[config.mk]
export PLATFORM = ihp-sg13g2
export DESIGN_NAME = int4_mac_acc_ctrl_flat
export DESIGN_NICKNAME = d
export VERILOG_FILES = /design/src/rtl/int4_mac_acc_ctrl_if.sv /design/src/rtl/int4_mac_acc_ctrl.sv /design/src/flat_wrapper.sv
export SDC_FILE = /design/constraint.sdc
export NUM_CORES = 1
export LEC_CHECK = 0
export ABC_AREA = 1
export BUFFER_PORTS_ARGS = -buffer_cell sg13g2_buf_2
export CORE_MARGIN = 20
export CORE_UTILIZATION = 50
export CTS_BUF_LIST = sg13g2_buf_4 sg13g2_buf_8 sg13g2_buf_16
export DETAILED_ROUTE_END_ITERATION = 10
export HOLD_SLACK_MARGIN = 0.15
export PLACE_DENSITY_LB_ADDON = 0.15
export SLEW_MARGIN = 10
export SYNTH_ARGS = -nofsm -noshare
export SYNTH_HDL_FRONTEND = slang
export SYNTH_SLANG_ARGS = --single-unit
[constraint.sdc]
create_clock -name clk -period 2.1 [get_ports clk]
set_clock_uncertainty 0.1 [all_clocks]
set_input_delay 0.21 -clock clk [delete_from_list [all_inputs] [get_ports clk]]
set_output_delay 0.21 -clock clk [all_outputs]
set_load 0.05 [all_outputs]
[src/rtl/int4_mac_acc_ctrl_if.sv]
// Handshake bundle between the accumulation controller, the INT4 MAC
// datapath and the downstream consumer of finished dot products.
// The master side is the controller; the slave side is the environment
// (MAC operand source, MAC datapath and result sink).
interface int4_mac_acc_ctrl_if #(
  parameter int ACC_W = 24
);
  logic             in_valid;
  logic             in_ready;
  logic             mac_en;
  logic [ACC_W-1:0] mac_sum;
  logic [ACC_W-1:0] acc_out;
  logic             out_valid;
  logic             out_ready;
  logic [ACC_W-1:0] out_data;

  modport master (
    input  in_valid,
    output in_ready,
    output mac_en,
    input  mac_sum,
    output acc_out,
    output out_valid,
    input  out_ready,
    output out_data
  );

  modport slave (
    output in_valid,
    input  in_ready,
    input  mac_en,
    output mac_sum,
    input  acc_out,
    input  out_valid,
    output out_ready,
    input  out_data
  );
endinterface

[src/rtl/int4_mac_acc_ctrl.sv]
// Sequencer and running-sum register wrapped around the combinational
// INT4 MAC. The partial sum lives here: it feeds the MAC from acc_out and
// takes mac_sum back on every accepted operand beat. After len beats the
// final sum is held on a valid/ready result port. All outputs are flops,
// so there is no combinational path from any input to any output.
module int4_mac_acc_ctrl #(
  parameter int ACC_W = 24,
  parameter int LEN_W = 8
) (
  input  logic             clk,
  input  logic             rst_n,
  input  logic             start,
  input  logic [LEN_W-1:0] len,
  input  logic             clear,
  int4_mac_acc_ctrl_if.master bus,
  output logic [LEN_W-1:0] beat_cnt,
  output logic             busy
);

  typedef enum logic [1:0] {
    ST_IDLE  = 2'd0,
    ST_ACCUM = 2'd1,
    ST_DONE  = 2'd2
  } state_t;

  state_t             state_q, state_d;
  logic [LEN_W-1:0]   len_q, len_d;
  logic [ACC_W-1:0]   acc_q, acc_d;
  logic [LEN_W-1:0]   cnt_q, cnt_d;
  logic [ACC_W-1:0]   out_data_q, out_data_d;
  logic               in_ready_q, in_ready_d;
  logic               out_valid_q, out_valid_d;
  logic               busy_q, busy_d;

  logic               beat_accept;
  logic               last_beat;

  assign beat_accept = bus.in_valid && in_ready_q;
  // len_q is never zero while in ACCUM, so len_q-1 cannot underflow there.
  assign last_beat   = (cnt_q == (len_q - LEN_W'(1)));

  // Next-state and datapath register update; clear overrides everything.
  always_comb begin
    state_d    = state_q;
    len_d      = len_q;
    acc_d      = acc_q;
    cnt_d      = cnt_q;
    out_data_d = out_data_q;
    if (clear) begin
      state_d    = ST_IDLE;
      acc_d      = {ACC_W{1'b0}};
      cnt_d      = {LEN_W{1'b0}};
      out_data_d = {ACC_W{1'b0}};
    end else begin
      case (state_q)
        ST_IDLE: begin
          if (start) begin
            if (len != {LEN_W{1'b0}}) begin
              len_d   = len;
              acc_d   = {ACC_W{1'b0}};
              cnt_d   = {LEN_W{1'b0}};
              state_d = ST_ACCUM;
            end else begin
              out_data_d = {ACC_W{1'b0}};
              state_d    = ST_DONE;
            end
          end else begin
            state_d = ST_IDLE;
          end
        end
        ST_ACCUM: begin
          if (beat_accept) begin
            acc_d = bus.mac_sum;
            cnt_d = cnt_q + LEN_W'(1);
            if (last_beat) begin
              out_data_d = bus.mac_sum;
              state_d    = ST_DONE;
            end else begin
              state_d = ST_ACCUM;
            end
          end else begin
            state_d = ST_ACCUM;
          end
        end
        ST_DONE: begin
          if (bus.out_ready) begin
            state_d = ST_IDLE;
          end else begin
            state_d = ST_DONE;
          end
        end
        default: begin
          state_d = ST_IDLE;
        end
      endcase
    end
  end

  // Status flags are decoded from the next state so they can be registered.
  always_comb begin
    in_ready_d  = 1'b0;
    out_valid_d = 1'b0;
    busy_d      = 1'b0;
    case (state_d)
      ST_ACCUM: begin
        in_ready_d = 1'b1;
        busy_d     = 1'b1;
      end
      ST_DONE: begin
        out_valid_d = 1'b1;
        busy_d      = 1'b1;
      end
      default: begin
        in_ready_d  = 1'b0;
        out_valid_d = 1'b0;
        busy_d      = 1'b0;
      end
    endcase
  end

  // FSM state, running sum, counters and registered outputs.
  always_ff @(posedge clk or negedge rst_n) begin
    if (!rst_n) begin
      state_q     <= ST_IDLE;
      len_q       <= {LEN_W{1'b0}};
      acc_q       <= {ACC_W{1'b0}};
      cnt_q       <= {LEN_W{1'b0}};
      out_data_q  <= {ACC_W{1'b0}};
      in_ready_q  <= 1'b0;
      out_valid_q <= 1'b0;
      busy_q      <= 1'b0;
    end else begin
      state_q     <= state_d;
      len_q       <= len_d;
      acc_q       <= acc_d;
      cnt_q       <= cnt_d;
      out_data_q  <= out_data_d;
      in_ready_q  <= in_ready_d;
      out_valid_q <= out_valid_d;
      busy_q      <= busy_d;
    end
  end

  assign bus.in_ready  = in_ready_q;
  assign bus.mac_en    = in_ready_q;
  assign bus.acc_out   = acc_q;
  assign bus.out_valid = out_valid_q;
  assign bus.out_data  = out_data_q;
  assign beat_cnt      = cnt_q;
  assign busy          = busy_q;

endmodule

[src/flat_wrapper.sv]
// flat-port wrapper written by rule: the top's interface ports become plain ports
module int4_mac_acc_ctrl_flat 
#(
  parameter int ACC_W = 24,
  parameter int LEN_W = 8
)
  (clk, rst_n, start, len, clear, beat_cnt, busy, bus_in_valid, bus_in_ready, bus_mac_en, bus_mac_sum, bus_acc_out, bus_out_valid, bus_out_ready, bus_out_data);
  int4_mac_acc_ctrl_if #(.ACC_W(ACC_W)) bus_i ();
  input  logic clk;
  input  logic rst_n;
  input  logic start;
  input  logic [LEN_W-1:0] len;
  input  logic clear;
  output logic [LEN_W-1:0] beat_cnt;
  output logic busy;
  input wire logic [$bits(bus_i.in_valid)-1:0] bus_in_valid;
  output wire logic [$bits(bus_i.in_ready)-1:0] bus_in_ready;
  output wire logic [$bits(bus_i.mac_en)-1:0] bus_mac_en;
  input wire logic [$bits(bus_i.mac_sum)-1:0] bus_mac_sum;
  output wire logic [$bits(bus_i.acc_out)-1:0] bus_acc_out;
  output wire logic [$bits(bus_i.out_valid)-1:0] bus_out_valid;
  input wire logic [$bits(bus_i.out_ready)-1:0] bus_out_ready;
  output wire logic [$bits(bus_i.out_data)-1:0] bus_out_data;
  assign bus_i.in_valid = bus_in_valid;
  assign bus_in_ready = bus_i.in_ready;
  assign bus_mac_en = bus_i.mac_en;
  assign bus_i.mac_sum = bus_mac_sum;
  assign bus_acc_out = bus_i.acc_out;
  assign bus_out_valid = bus_i.out_valid;
  assign bus_i.out_ready = bus_out_ready;
  assign bus_out_data = bus_i.out_data;
  int4_mac_acc_ctrl #(.ACC_W(ACC_W), .LEN_W(LEN_W)) u_core (.clk(clk), .rst_n(rst_n), .start(start), .len(len), .clear(clear), .bus(bus_i), .beat_cnt(beat_cnt), .busy(busy));
endmodule
==> impl_results.md, run 1 <==
- Status: complete, but fails checks
- Failing checks: fanout limit
- Fin worst setup slack: between 0.2 and 0.3 ns
- Fmax: between 500 and 600 MHz
- Drt via density: around 5.4
- Total clock sinks: between 60 and 70
- Antenna cells: 0
- Core area: 0.0115 sq mm
- CTS Root Buffer Type: buf_4
- Setup CP Type: primary input to flip-flop
- Drt wl/cell: about 23 um
- Post-Place Cells: 490
- Post-route ant nets: 0
- Metal2 wire length: roughly 7.2 mm
- Worst Tran Pin Value: 0.331 ns
- Metal3 WL: approximately 5.5 mm
- Crit path capture type: flip-flop
- Cell Area, Synth: ~0.0059 sq mm
- Metal3 usage: 0.125
- Complex-gate fraction of the synthesized area: 0.109
- Total Routed Length: approximately 13 mm
- CTS clk-pin slew, worst paths: approximately 0.030 ns
- Crit path arrival time: roughly 2.1 ns
- Post-CTS Setup Repair Bufs: 0
- Metal2 Resource Use GR: 0.217
- Final setup vio count: 0
- Simple-gate portion of the synthesized area: 0.232
- CP bufs+invs: 5
- Max IR drop VDD: ~7000 uV
- RSZ-0062 raised after global routing: false
- XOR/XNOR share of the synthesized area: 0.0147
- Cell Chain, Critical Path: dlygate4sd3_1 > buf_2 > inv_1 > nand4_1 > nor2_1 > nand4_1 > o21ai_1 > dlygate4sd3_1 > a22oi_1 > dlygate4sd3_1 > nand2b_1
- Post-placement setup slack: roughly 0.4 ns
- Cell taking the most area after synthesis: dfrbpq_1
- Area delta synth->final: 42.1%
- Drt drc: 0
- Routability cong.: around 0.52
- Port bufs: 97
- Metal4 Usage GRT: 0.00106
- Min Tclk post-route: between 1.5 and 2 ns
- Hold WC Path Type: flip-flop to flip-flop
- Largest net degree at the start of global routing: 17
- Relative slew slack: 0.868
- Tap cell count: 0
- Power Total: approximately 4200 uW
- Number of synthesis warnings: 1
- Via count: approximately 3100
- Gr busiest metal: Metal2
- Final hold violations: 0
- Slowest stage delay, CP: a little over 0.4 ns
- H-tree Lvls: 4
- Die X: 149 um
- Main combinational cell family by area after synthesis: simple AND/OR/NAND/NOR gates
- Leak pwr: roughly 0.26 uW
- Die area: about 0.022 sq mm
- First-pass GRT wire length: just over 20 mm
- Post-synth top area share: 0.552
- Max Buffers Root-to-Sink: 2
- Syn nets: around 410
- Initial cell density of the core: 0.518
- Setup TNS: 0 ns
- Vias in the first global route: ~3200
- # IOs: 98
- Initial antenna violation count: 0
- Mux cell area share after synthesis: 0
- Die span in y: about 150 um
- Crit share post-route: 0.874
- CTS tree: done
- GR Overflow Total: 0
- Worst-path maximum fanout: 3
- Cells after synthesis: ~370
- Synth area leaders: dfrbpq_1, a21oi_1, nand2_1
- Register bit total from synthesis: between 60 and 70
- Critical Path RT: around 2.3 ns
- Unique masters post-synth: 22
- Iteration count of the initial detailed-routing pass: 4
- Row count: 28
- Net count, final: 594
- Critical-path top delay cell: dlygate4sd3_1
- Most used cell, CP: dlygate4sd3_1
- Top delay family on crit path: buffers and inverters
- GRT Util Overall: 0.0827
- Synth Area per Inst: roughly 16 sq um
- Cell Pwr Density: between 400 and 500 mW/mm^2
- Final core occ: 0.735
- Pins over their fanout limit: 1
- Crit start category: primary input
- CTS Buf Count: 17
- Max-Cap Viols: 0
- Detailed Route Iter0 Violations: roughly 170
- Non-filler cells, final: 567
- Metal4 wire len: 324 um
- Final Max Tran Viols: 0
- Layout cell share with drive strength beyond 1: 0.249
- Skew-Pair Late Insertion Delay: between 0.4 and 0.5 ns
- Sequential-to-total area share from yosys stat: 0.552
- HPWL Detailed: 9.65 mm
flip-flops by register name (all words and copies together), names as in the netlist:
| register | cells |
|---|---|
| u_core.bus.acc_out | 24 |
| u_core.beat_cnt | 8 |
| u_core.state_q | 1 |
| u_core.len_q | 8 |
| u_core.busy | 1 |
| u_core.bus.out_data | 24 |
| u_core.bus.out_valid | 1 |
stage by stage:
| step | hold slack [ns] | cell area, sq um |
|---|---|---|
| after floorplan | 0.176 | 5940 |
| after global placement | 0.174 | 6860 |
| after detailed placement | 0.177 | 6860 |
| after CTS | 0.188 | 8440 |
| after global routing | 0.192 | 8440 |
| final | 0.186 | 8440 |
placed cells by master (no fill, tap or decap), types with 3 or more instances in the layout:
| cell type | n |
|---|---|
| buf_2 | 100 |
| inv_1 | 67 |
| nand2_1 | 67 |
| dfrbpq_1 | 67 |
| a21oi_1 | 56 |
| dlygate4sd3_1 | 47 |
| buf_1 | 37 |
| nand4_1 | 29 |
| nand2_2 | 20 |
| buf_16 | 16 |
| o21ai_1 | 13 |
| nand3_1 | 10 |
| nor2_1 | 9 |
| nand2b_1 | 6 |
| xnor2_1 | 4 |
| nor2b_1 | 4 |
| nor2_2 | 3 |
synth_stat cells:
cell type and n:
a21oi_1 56, a22oi_1 2, buf_1 10, buf_4 6, buf_8 4, dfrbpq_1 67
inv_1 54, nand2_1 67, nand2_2 20, nand2b_1 6, nand3_1 10, nand3b_1 2
nand4_1 29, nor2_1 9, nor2_2 3, nor2b_1 4, nor2b_2 1, nor3_1 2
nor4_1 2, o21ai_1 13, xnor2_1 4, xor2_1 2
cell type report:
| cell class | instances | area (sq um) |
|---|---|---|
| Inverter | 54 | 294 |
| Fill cell | 509 | 3040 |
| Clock buffer | 17 | 740 |
| Timing Repair Buffer | 184 | 1940 |
| Clock inverter | 13 | 70.8 |
| Sequential cell | 67 | 3280 |
| Multi-Input combinational cell | 232 | 2110 |
power by group:
group          internal, uW  switching (uW)
Combinational           242             403
Sequential             1880            51.9
Clock                  1180             458
final timing paths:
kind / from / to / slack (ns) / cells after the start
worst max-delay path: len[4] / u_core.busy / 0.26 / 11
worst min-delay path: u_core.bus.out_data[1] / u_core.bus.out_data[1] / 0.19 / 2
worst min register to register: u_core.bus.out_data[1] / u_core.bus.out_data[1] / 0.19 / 2
worst max register to register: u_core.len_q[0] / u_core.busy / 0.28 / 11
max in group asynchronous: rst_n / u_core.bus.acc_out[14] / 1.05 / 5
min in group asynchronous: rst_n / u_core.busy / 0.25 / 2
repair_timing:
item,in CTS,in global routing
hold buffers,47,0
resized for setup,0,0
endpoints found under the hold margin,89,0
kinds of logic (layout without fill, tap and decap cells):
logic type,after synthesis,count (layout)
AND/OR/NAND/NOR,155,155
flip-flops,67,67
XOR/XNOR,6,6
buffers and inverters,74,268
AO/OA/AOI/OAI,71,71
worst reg2reg max path, stage delays in order, from the launching register on:
cell	delay, ns
dfrbpq_1	0.21
nor2_2	0.10
nand3_1	0.16
nor2b_2	0.10
nand2_2	0.08
nand2_2	0.04
xnor2_1	0.09
nand3_1	0.10
nor2_2	0.17
a22oi_1	0.09
dlygate4sd3_1	0.41
nand2b_1	0.05
routing by layer:
layer	share of wire	up-vias
Metal1	-	1656
Metal2	0.55	1371
Metal3	0.42	53
Metal4	0.025	0
Metal5	0	-
No activity file was read; power rests on OpenSTA's default activity.
==> inputs of run 2 (changes only) <==
--- a/config.mk
+++ b/config.mk
@@ -8,7 +8,7 @@
 export ABC_AREA = 1
 export BUFFER_PORTS_ARGS = -buffer_cell sg13g2_buf_2
 export CORE_MARGIN = 20
-export CORE_UTILIZATION = 50
+export CORE_UTILIZATION = 57
 export CTS_BUF_LIST = sg13g2_buf_4 sg13g2_buf_8 sg13g2_buf_16
 export DETAILED_ROUTE_END_ITERATION = 10
 export HOLD_SLACK_MARGIN = 0.15
==> run 2 against run 1 <==
The run still ends with fanout limit unresolved. Critical path type is now flip-flop to flip-flop. Largest power group unchanged. Highest routed layer unchanged. Worst setup slack better by 0.00055 ns. Final area is 1.1% lower. Via count is 5.0% higher.
==> impl_results.md, run 2 (same netlist as run 1, synthesis figures left out) <==
- Antenna cells: 0 (unchanged)
- Failing checks: fanout limit
- Post-route ant nets: 0 (unchanged)
- Setup CP Type: flip-flop to flip-flop
- Relative slew slack: 0.870 (+0.00217)
- # IOs: 98 (unchanged)
- Final-layout fill cell count: 348 (-32%)
- Final core occ: 0.835 (+0.0992)
- Layout cell share with drive strength beyond 1: 0.246 (-0.00313)
- Net count, final: 589 (-0.84%)
- Initial cell density of the core: 0.594 (+0.0766)
- Area of the multi-input gates: 0.00211 sq mm (unchanged)
- Combinational Power Share: 0.150 (-0.003)
- Crit path capture type: flip-flop
- Final hold violations: 0 (unchanged)
- Drt wl/cell: 25.1 um (+9.4%)
- Sw frac: 0.221 (+0.00430)
- Worst-path maximum fanout: 6 (+3)
- Skew-Pair Late Insertion Delay: 0.45 ns (about the same)
- CTS Root Buffer Type: buf_4
- Hold endpoint: u_core.bus.out_data[13]
- Max Buffers Root-to-Sink: 2 (unchanged)
- Worst Tran Pin Value: 0.325 ns (-0.00545 ns)
- FF-to-FF path depth: 12 (+1)
- Finished Cell Area: 0.00835 sq mm (-1.1%)
- FF/Latch Area: 0.00328 sq mm (unchanged)
- Crit path arrival time: 2.07 ns (about the same)
- Sequential Power Share: 0.460 (+0.002)
- Pins over their fanout limit: 1 (unchanged)
- Switch Pwr: 930 uW (+1.9%)
- Min Tclk post-route: 1.84 ns (-0.000554 ns)
- Die span in y: 142 um (-4.6%)
- Post-Place Cells: 491 (+0.20%)
- Port bufs: 97 (unchanged)
- CTS Buf Count: 17 (unchanged)
- Post-CTS Setup Repair Bufs: 0 (unchanged)
- Final setup vio count: 0 (unchanged)
- CTS clk-pin slew, worst paths: 0.03 ns (about the same)
- Total Routed Length: 14.1 mm (+8.4%)
- R2R Path Start: u_core.len_q[1]
- Crit share post-route: 0.874 (about the same)
- HPWL Detailed: 10.3 mm (+6.6%)
- Core area: 0.0100 sq mm (-13%)
- WHS: 0.190 ns (+0.00402 ns)
- Cell Pwr Density: 504 mW/mm^2 (+1.0%)
- H-tree Lvls: 4 (unchanged)
- Area delta synth->final: 40.5%
- Critical Path RT: 2.33 ns (about the same)
- Via count: 3233 (+5.0%)
- Total clock sinks: 67 (unchanged)
- Vias in the first global route: 3178 (-0.38%)
- Hold WC Path Type: flip-flop to flip-flop
- Max IR drop VDD: 11200 uV (+59%)
- Clk pwr share: 0.390 (about the same)
- Row count: 26 (-7.1%)
- Non-filler cells, final: 562 (-0.88%)
- GRT Util Overall: 0.0982 (+0.0155)
- Drt drc: 0 (unchanged)
- Detailed Route Iter0 Violations: 212 (+28%)
- Tap cell count: 0 (unchanged)
- Iteration count of the initial detailed-routing pass: 4 (unchanged)
- R2r endpoint: u_core.bus.out_data[4]
- RSZ-0062 raised after global routing: false
- Cell Area, Placed: 0.00687 sq mm (about the same)
- Final Max Tran Viols: 0 (unchanged)
- Most common cell after layout, fill and taps aside: buf_2
- WHS Path Cells: 2 (unchanged)
- Die X: 142 um (-4.6%)
- Fmax: 545 MHz (about the same)
- Setup TNS: 0 ns (unchanged)
- Die area: 0.0202 sq mm (-9.1%)
- FF-to-FF setup slack: 0.26 ns (-0.02 ns)
- Routability cong.: 0.528 (+0.92%)
- Hold path startpoint: u_core.bus.out_data[13]
- Initial antenna violation count: 0 (unchanged)
- Status: complete, but fails checks
- Largest net degree at the start of global routing: 17 (unchanged)
- Internal: 3280 uW (-0.66%)
- First-pass GRT wire length: 21.7 mm (+6.9%)
- Drt via density: 5.75 (+5.9%)
- Crit start category: flip-flop
- Max-Cap Viols: 0 (unchanged)
- GR Overflow Total: 0 (unchanged)
- Leak pwr: 0.184 uW (-30%)
- CTS tree: done
- Highest-count cells in the layout ignoring fill and taps: buf_2, inv_1, nand2_1, dfrbpq_1, a21oi_1
-- run 2: cell types whose count changed in the layout (fill, tap and decap cells not counted) --
cell | before | now
dlygate4sd3_1 | 47 | 41
buf_2 | 100 | 97
buf_1 | 37 | 41
-- run 2: area by class of cell --
| cell class | count | area share |
|---|---|---|
| Timing Repair Buffer | 179 | 0.221 |
| Clock buffer | 17 | 0.0887 |
| Clock inverter | 13 | 0.00848 |
| Sequential cell | 67 | 0.393 |
| Inverter | 54 | 0.0352 |
| Multi-Input combinational cell | 232 | 0.253 |
-- run 2: worst max-delay path, cell delays in order, from the launching register on --
cell	delay [ns]
dfrbpq_1	0.21
nor2_2	0.11
nand3_1	0.16
nor2b_2	0.09
nand2_2	0.08
nand2_2	0.04
xnor2_1	0.09
nand3_1	0.10
nor2_2	0.15
buf_1	0.17
buf_1	0.16
nand4_1	0.17
nand2_1	0.07
-- run 2: layer usage --
layer / GRT usage / routed length [um] / up-vias
Metal5: 0 / 0 / -
Metal2: 0.267 / 7630 / 1477
Metal1: - / - / 1660
Metal4: 0.00117 / 648 / 0
Metal3: 0.141 / 5820 / 96
-- run 2: worst max-delay path by stage --
stage,from,endpoint,slack [ns]
final,u_core.len_q[1],u_core.bus.out_data[4],0.26
after global routing,u_core.len_q[1],u_core.bus.out_data[4],0.13
after CTS,u_core.len_q[0],u_core.bus.out_data[8],0.33
after detailed placement,u_core.len_q[0],u_core.bus.out_data[8],0.35
after global placement,u_core.len_q[0],u_core.bus.out_data[4],0.41
after floorplan,u_core.beat_cnt[0],u_core.beat_cnt[7],0.63
-- run 2: through the flow --
| stage | power (uW) | worst slack (ns) |
|---|---|---|
| global placement | 2510 | 0.407 |
| finish | 4210 | 0.265 |
| global route | 4350 | 0.127 |
| CTS | 4220 | 0.333 |
| floorplan | 2340 | 0.630 |
| detailed placement | 2520 | 0.353 |
-- run 2: power groups by stage --
stage	clock network (uW)	registers, uW	logic (uW)
6_report	1640	1940	633
5_1_grt	1720	1950	688
4_1_cts	1660	1940	630
3_5_place_dp	0	1950	572
3_3_place_gp	0	1950	558
2_1_floorplan	0	2090	251
-- run 2: repair_timing --
action                     4_1_cts  5_1_grt
setup endpoints to repair        0        0
hold endpoints to repair        81        0
gates resized for setup          0        0
hold buffers                    41        0
==> inputs of run 3 (changes only) <==
--- a/config.mk
+++ b/config.mk
@@ -6,7 +6,7 @@
 export NUM_CORES = 1
 export LEC_CHECK = 0
 export ABC_AREA = 1
-export BUFFER_PORTS_ARGS = -buffer_cell sg13g2_buf_2
+export BUFFER_PORTS_ARGS = -buffer_cell sg13g2_buf_1
 export CORE_MARGIN = 20
 export CORE_UTILIZATION = 57
 export CTS_BUF_LIST = sg13g2_buf_4 sg13g2_buf_8 sg13g2_buf_16
==> run 3 against run 2 <==
The run still ends with fanout limit unresolved. First-iteration DRC count rose by 49%. Sequential cell count unchanged. Non-clock buffer count up 4. Routed wire length shrank 1.1%. Critical path depth up 1. Core utilization is 0.98 points lower. Global-route usage shrank 0.12 points. Sequential share of layout area grew 0.47 points. Clock power hardly changed. Die area did not move. Final area down 1.2%. Via count fell by 1.4%. Critical path type unchanged. Critical endpoint is now u_core.bus.out_data[23]. Largest cell class unchanged.
==> impl_results.md, run 3 (same netlist as run 1, synthesis figures left out) <==
- Max IR drop VDD: 6340 uV (-44%)
- Row count: 26 (unchanged)
- Worst-path maximum fanout: 8 (+2)
- Total clock sinks: 67 (unchanged)
- Cell Area, Placed: 0.00669 sq mm (-2.6%)
- First-pass GRT wire length: 21.6 mm (about the same)
- Iteration count of the initial detailed-routing pass: 4 (unchanged)
- Finished Cell Area: 0.00825 sq mm (-1.2%)
- Internal: 3270 uW (-0.27%)
- Metal2 Resource Use GR: 0.272 (+0.00493)
- Sequential Power Share: 0.460 (about the same)
- Port bufs: 97 (unchanged)
- Die span in y: 142 um (unchanged)
- HPWL Detailed: 10.1 mm (-1.9%)
- Crit start category: flip-flop
- Die X: 142 um (unchanged)
- Post-CTS Setup Repair Bufs: 0 (unchanged)
- WHS: 0.187 ns (-0.00227 ns)
- CTS clk-pin slew, worst paths: 0.03 ns (about the same)
- Failing checks: fanout limit
- Gr busiest metal: Metal2
- Crit share post-route: 0.828 (-0.0459)
- Leak pwr: 0.180 uW (-2.4%)
- Setup CP Type: flip-flop to flip-flop
- Detailed Route Iter0 Violations: 316 (+49%)
- Via count: 3189 (-1.4%)
- Vias in the first global route: 3183 (+0.16%)
- Combinational Power Share: 0.150 (about the same)
- Drt drc: 0 (unchanged)
- CTS Root Buffer Type: buf_4
- Most used cell, CP: nand2_2
- Cell Pwr Density: 509 mW/mm^2 (+0.93%)
- Min Tclk post-route: 1.74 ns (-0.0964 ns)
- Hold WC Path Type: flip-flop to flip-flop
- Post-placement setup slack: 0.374 ns (+0.0213 ns)
- Relative slew slack: 0.871 (+0.000962)
- Antenna cells: 0 (unchanged)
- Core area: 0.0100 sq mm (unchanged)
- Crit path arrival time: 1.98 ns (-0.09 ns)
- Metal4 Usage GRT: 0 (-0.00117)
- Largest net degree at the start of global routing: 17 (unchanged)
- Slowest stage delay, CP: 0.22 ns (about the same)
- CTS Buf Count: 17 (unchanged)
- RSZ-0062 raised after global routing: false
- Pins over their fanout limit: 1 (unchanged)
- Most common cell after layout, fill and taps aside: buf_1
- Highest-count cells in the layout ignoring fill and taps: buf_1, inv_1, nand2_1, dfrbpq_1, a21oi_1
- Final-layout fill cell count: 374 (+7.5%)
- H-tree Lvls: 4 (unchanged)
- Crit path capture type: flip-flop
- Max-Cap Viols: 0 (unchanged)
- Switch Pwr: 928 uW (-0.18%)
- Status: complete, but fails checks
- Setup TNS: 0 ns (unchanged)
- Post-route ant nets: 0 (unchanged)
- Area delta synth->final: 38.8%
- Total Routed Length: 13.9 mm (-1.1%)
- Final setup vio count: 0 (unchanged)
- Top delay family on crit path: simple AND/OR/NAND/NOR gates
- Critical Path RT: 2.34 ns (about the same)
- Initial antenna violation count: 0 (unchanged)
- CTS resizes: 0 (unchanged)
- FF-to-FF setup slack: 0.36 ns (+0.10 ns)
- Fin worst setup slack: 0.361 ns (+0.0964 ns)
- Drt via density: 5.63 (-2.1%)
- Tap cell count: 0 (unchanged)
- Final hold violations: 0 (unchanged)
- # IOs: 98 (unchanged)
- Die area: 0.0202 sq mm (unchanged)
- Max Buffers Root-to-Sink: 2 (unchanged)
- GR Overflow Total: 0 (unchanged)
- Skew-Pair Late Insertion Delay: 0.45 ns (about the same)
- Sw frac: 0.221 (about the same)
- Initial cell density of the core: 0.594 (unchanged)
- CP bufs+invs: 1 (-1)
- Final Max Tran Viols: 0 (unchanged)
- Clk pwr share: 0.390 (about the same)
- CTS tree: done
- Drt wl/cell: 24.6 um (-1.8%)
- Net count, final: 593 (+0.68%)
- Cell Chain, Critical Path: nor2_2 > nand3_1 > nor2b_2 > nand2_2 > nand2_2 > xnor2_1 > nor2b_1 > nand2_1 > nand2_2 > nand2_2 > buf_1 > nand2_1 > nand2_1
- Metal3 usage: 0.134 (-0.00691)
- Worst Tran Pin Value: 0.323 ns (-0.00241 ns)
- GRT Util Overall: 0.0970 (-0.00117)
- Routability cong.: 0.531 (+0.57%)
- Critical-path top delay cell: buf_1
- Layout cell share with drive strength beyond 1: 0.0760 (-0.170)
- Fmax: 575 MHz (+5.5%)
## run 3: worst min-delay path, delay by kind of cell, from the launching register on
kind,cells,cell delay (ns)
AOI/OAI and AO/OA,1,0.05
buffers and inverters,1,0.03
DFF,1,0.17
## run 3: worst paths after layout
check	endpoint	cells past startpoint	start
worst max-delay path	u_core.bus.out_data[23]	13	u_core.len_q[0]
worst min-delay path	u_core.bus.acc_out[5]	2	u_core.bus.acc_out[5]
worst max register to register	u_core.bus.out_data[23]	13	u_core.len_q[0]
worst min register to register	u_core.bus.acc_out[5]	2	u_core.bus.acc_out[5]
max in group asynchronous	u_core.bus.out_data[15]	4	rst_n
min in group asynchronous	u_core.bus.acc_out[12]	3	rst_n
## run 3: per-layer routing
| metal | vias to the layer above | routed length, um |
|---|---|---|
| Metal5 | - | 0 |
| Metal4 | 0 | 653 |
| Metal2 | 1417 | 7760 |
| Metal3 | 116 | 5520 |
| Metal1 | 1656 | - |
## run 3: final cells by class
type,count,area (sq um),area share
Clock buffer,17,740,0.0897
Clock inverter,13,70.8,0.00858
Inverter,54,294,0.0356
Multi-Input combinational cell,232,2110,0.256
Sequential cell,67,3280,0.398
Timing Repair Buffer,183,1750,0.212
## run 3: repair_timing
item,4_1_cts,5_1_grt
hold buffers,46,0
endpoints found under the setup margin,0,0
endpoints found under the hold margin,76,0
## run 3: through the flow
stage / instances / power (uW) / util
floorplan: 373 / 2340 / -
global placement: 490 / 2470 / 0.669
detailed placement: 490 / 2490 / 0.669
CTS: 566 / 4210 / 0.825
global route: 566 / 4340 / 0.825
finish: 566 / 4200 / 0.825
## run 3: power by group through the flow
stage | combinational, uW | clock (uW) | sequential, uW
after floorplan | 251 | 0 | 2090
after global placement | 529 | 0 | 1940
after detailed placement | 543 | 0 | 1950
after CTS | 624 | 1660 | 1930
after global routing | 686 | 1710 | 1940
final | 630 | 1640 | 1930
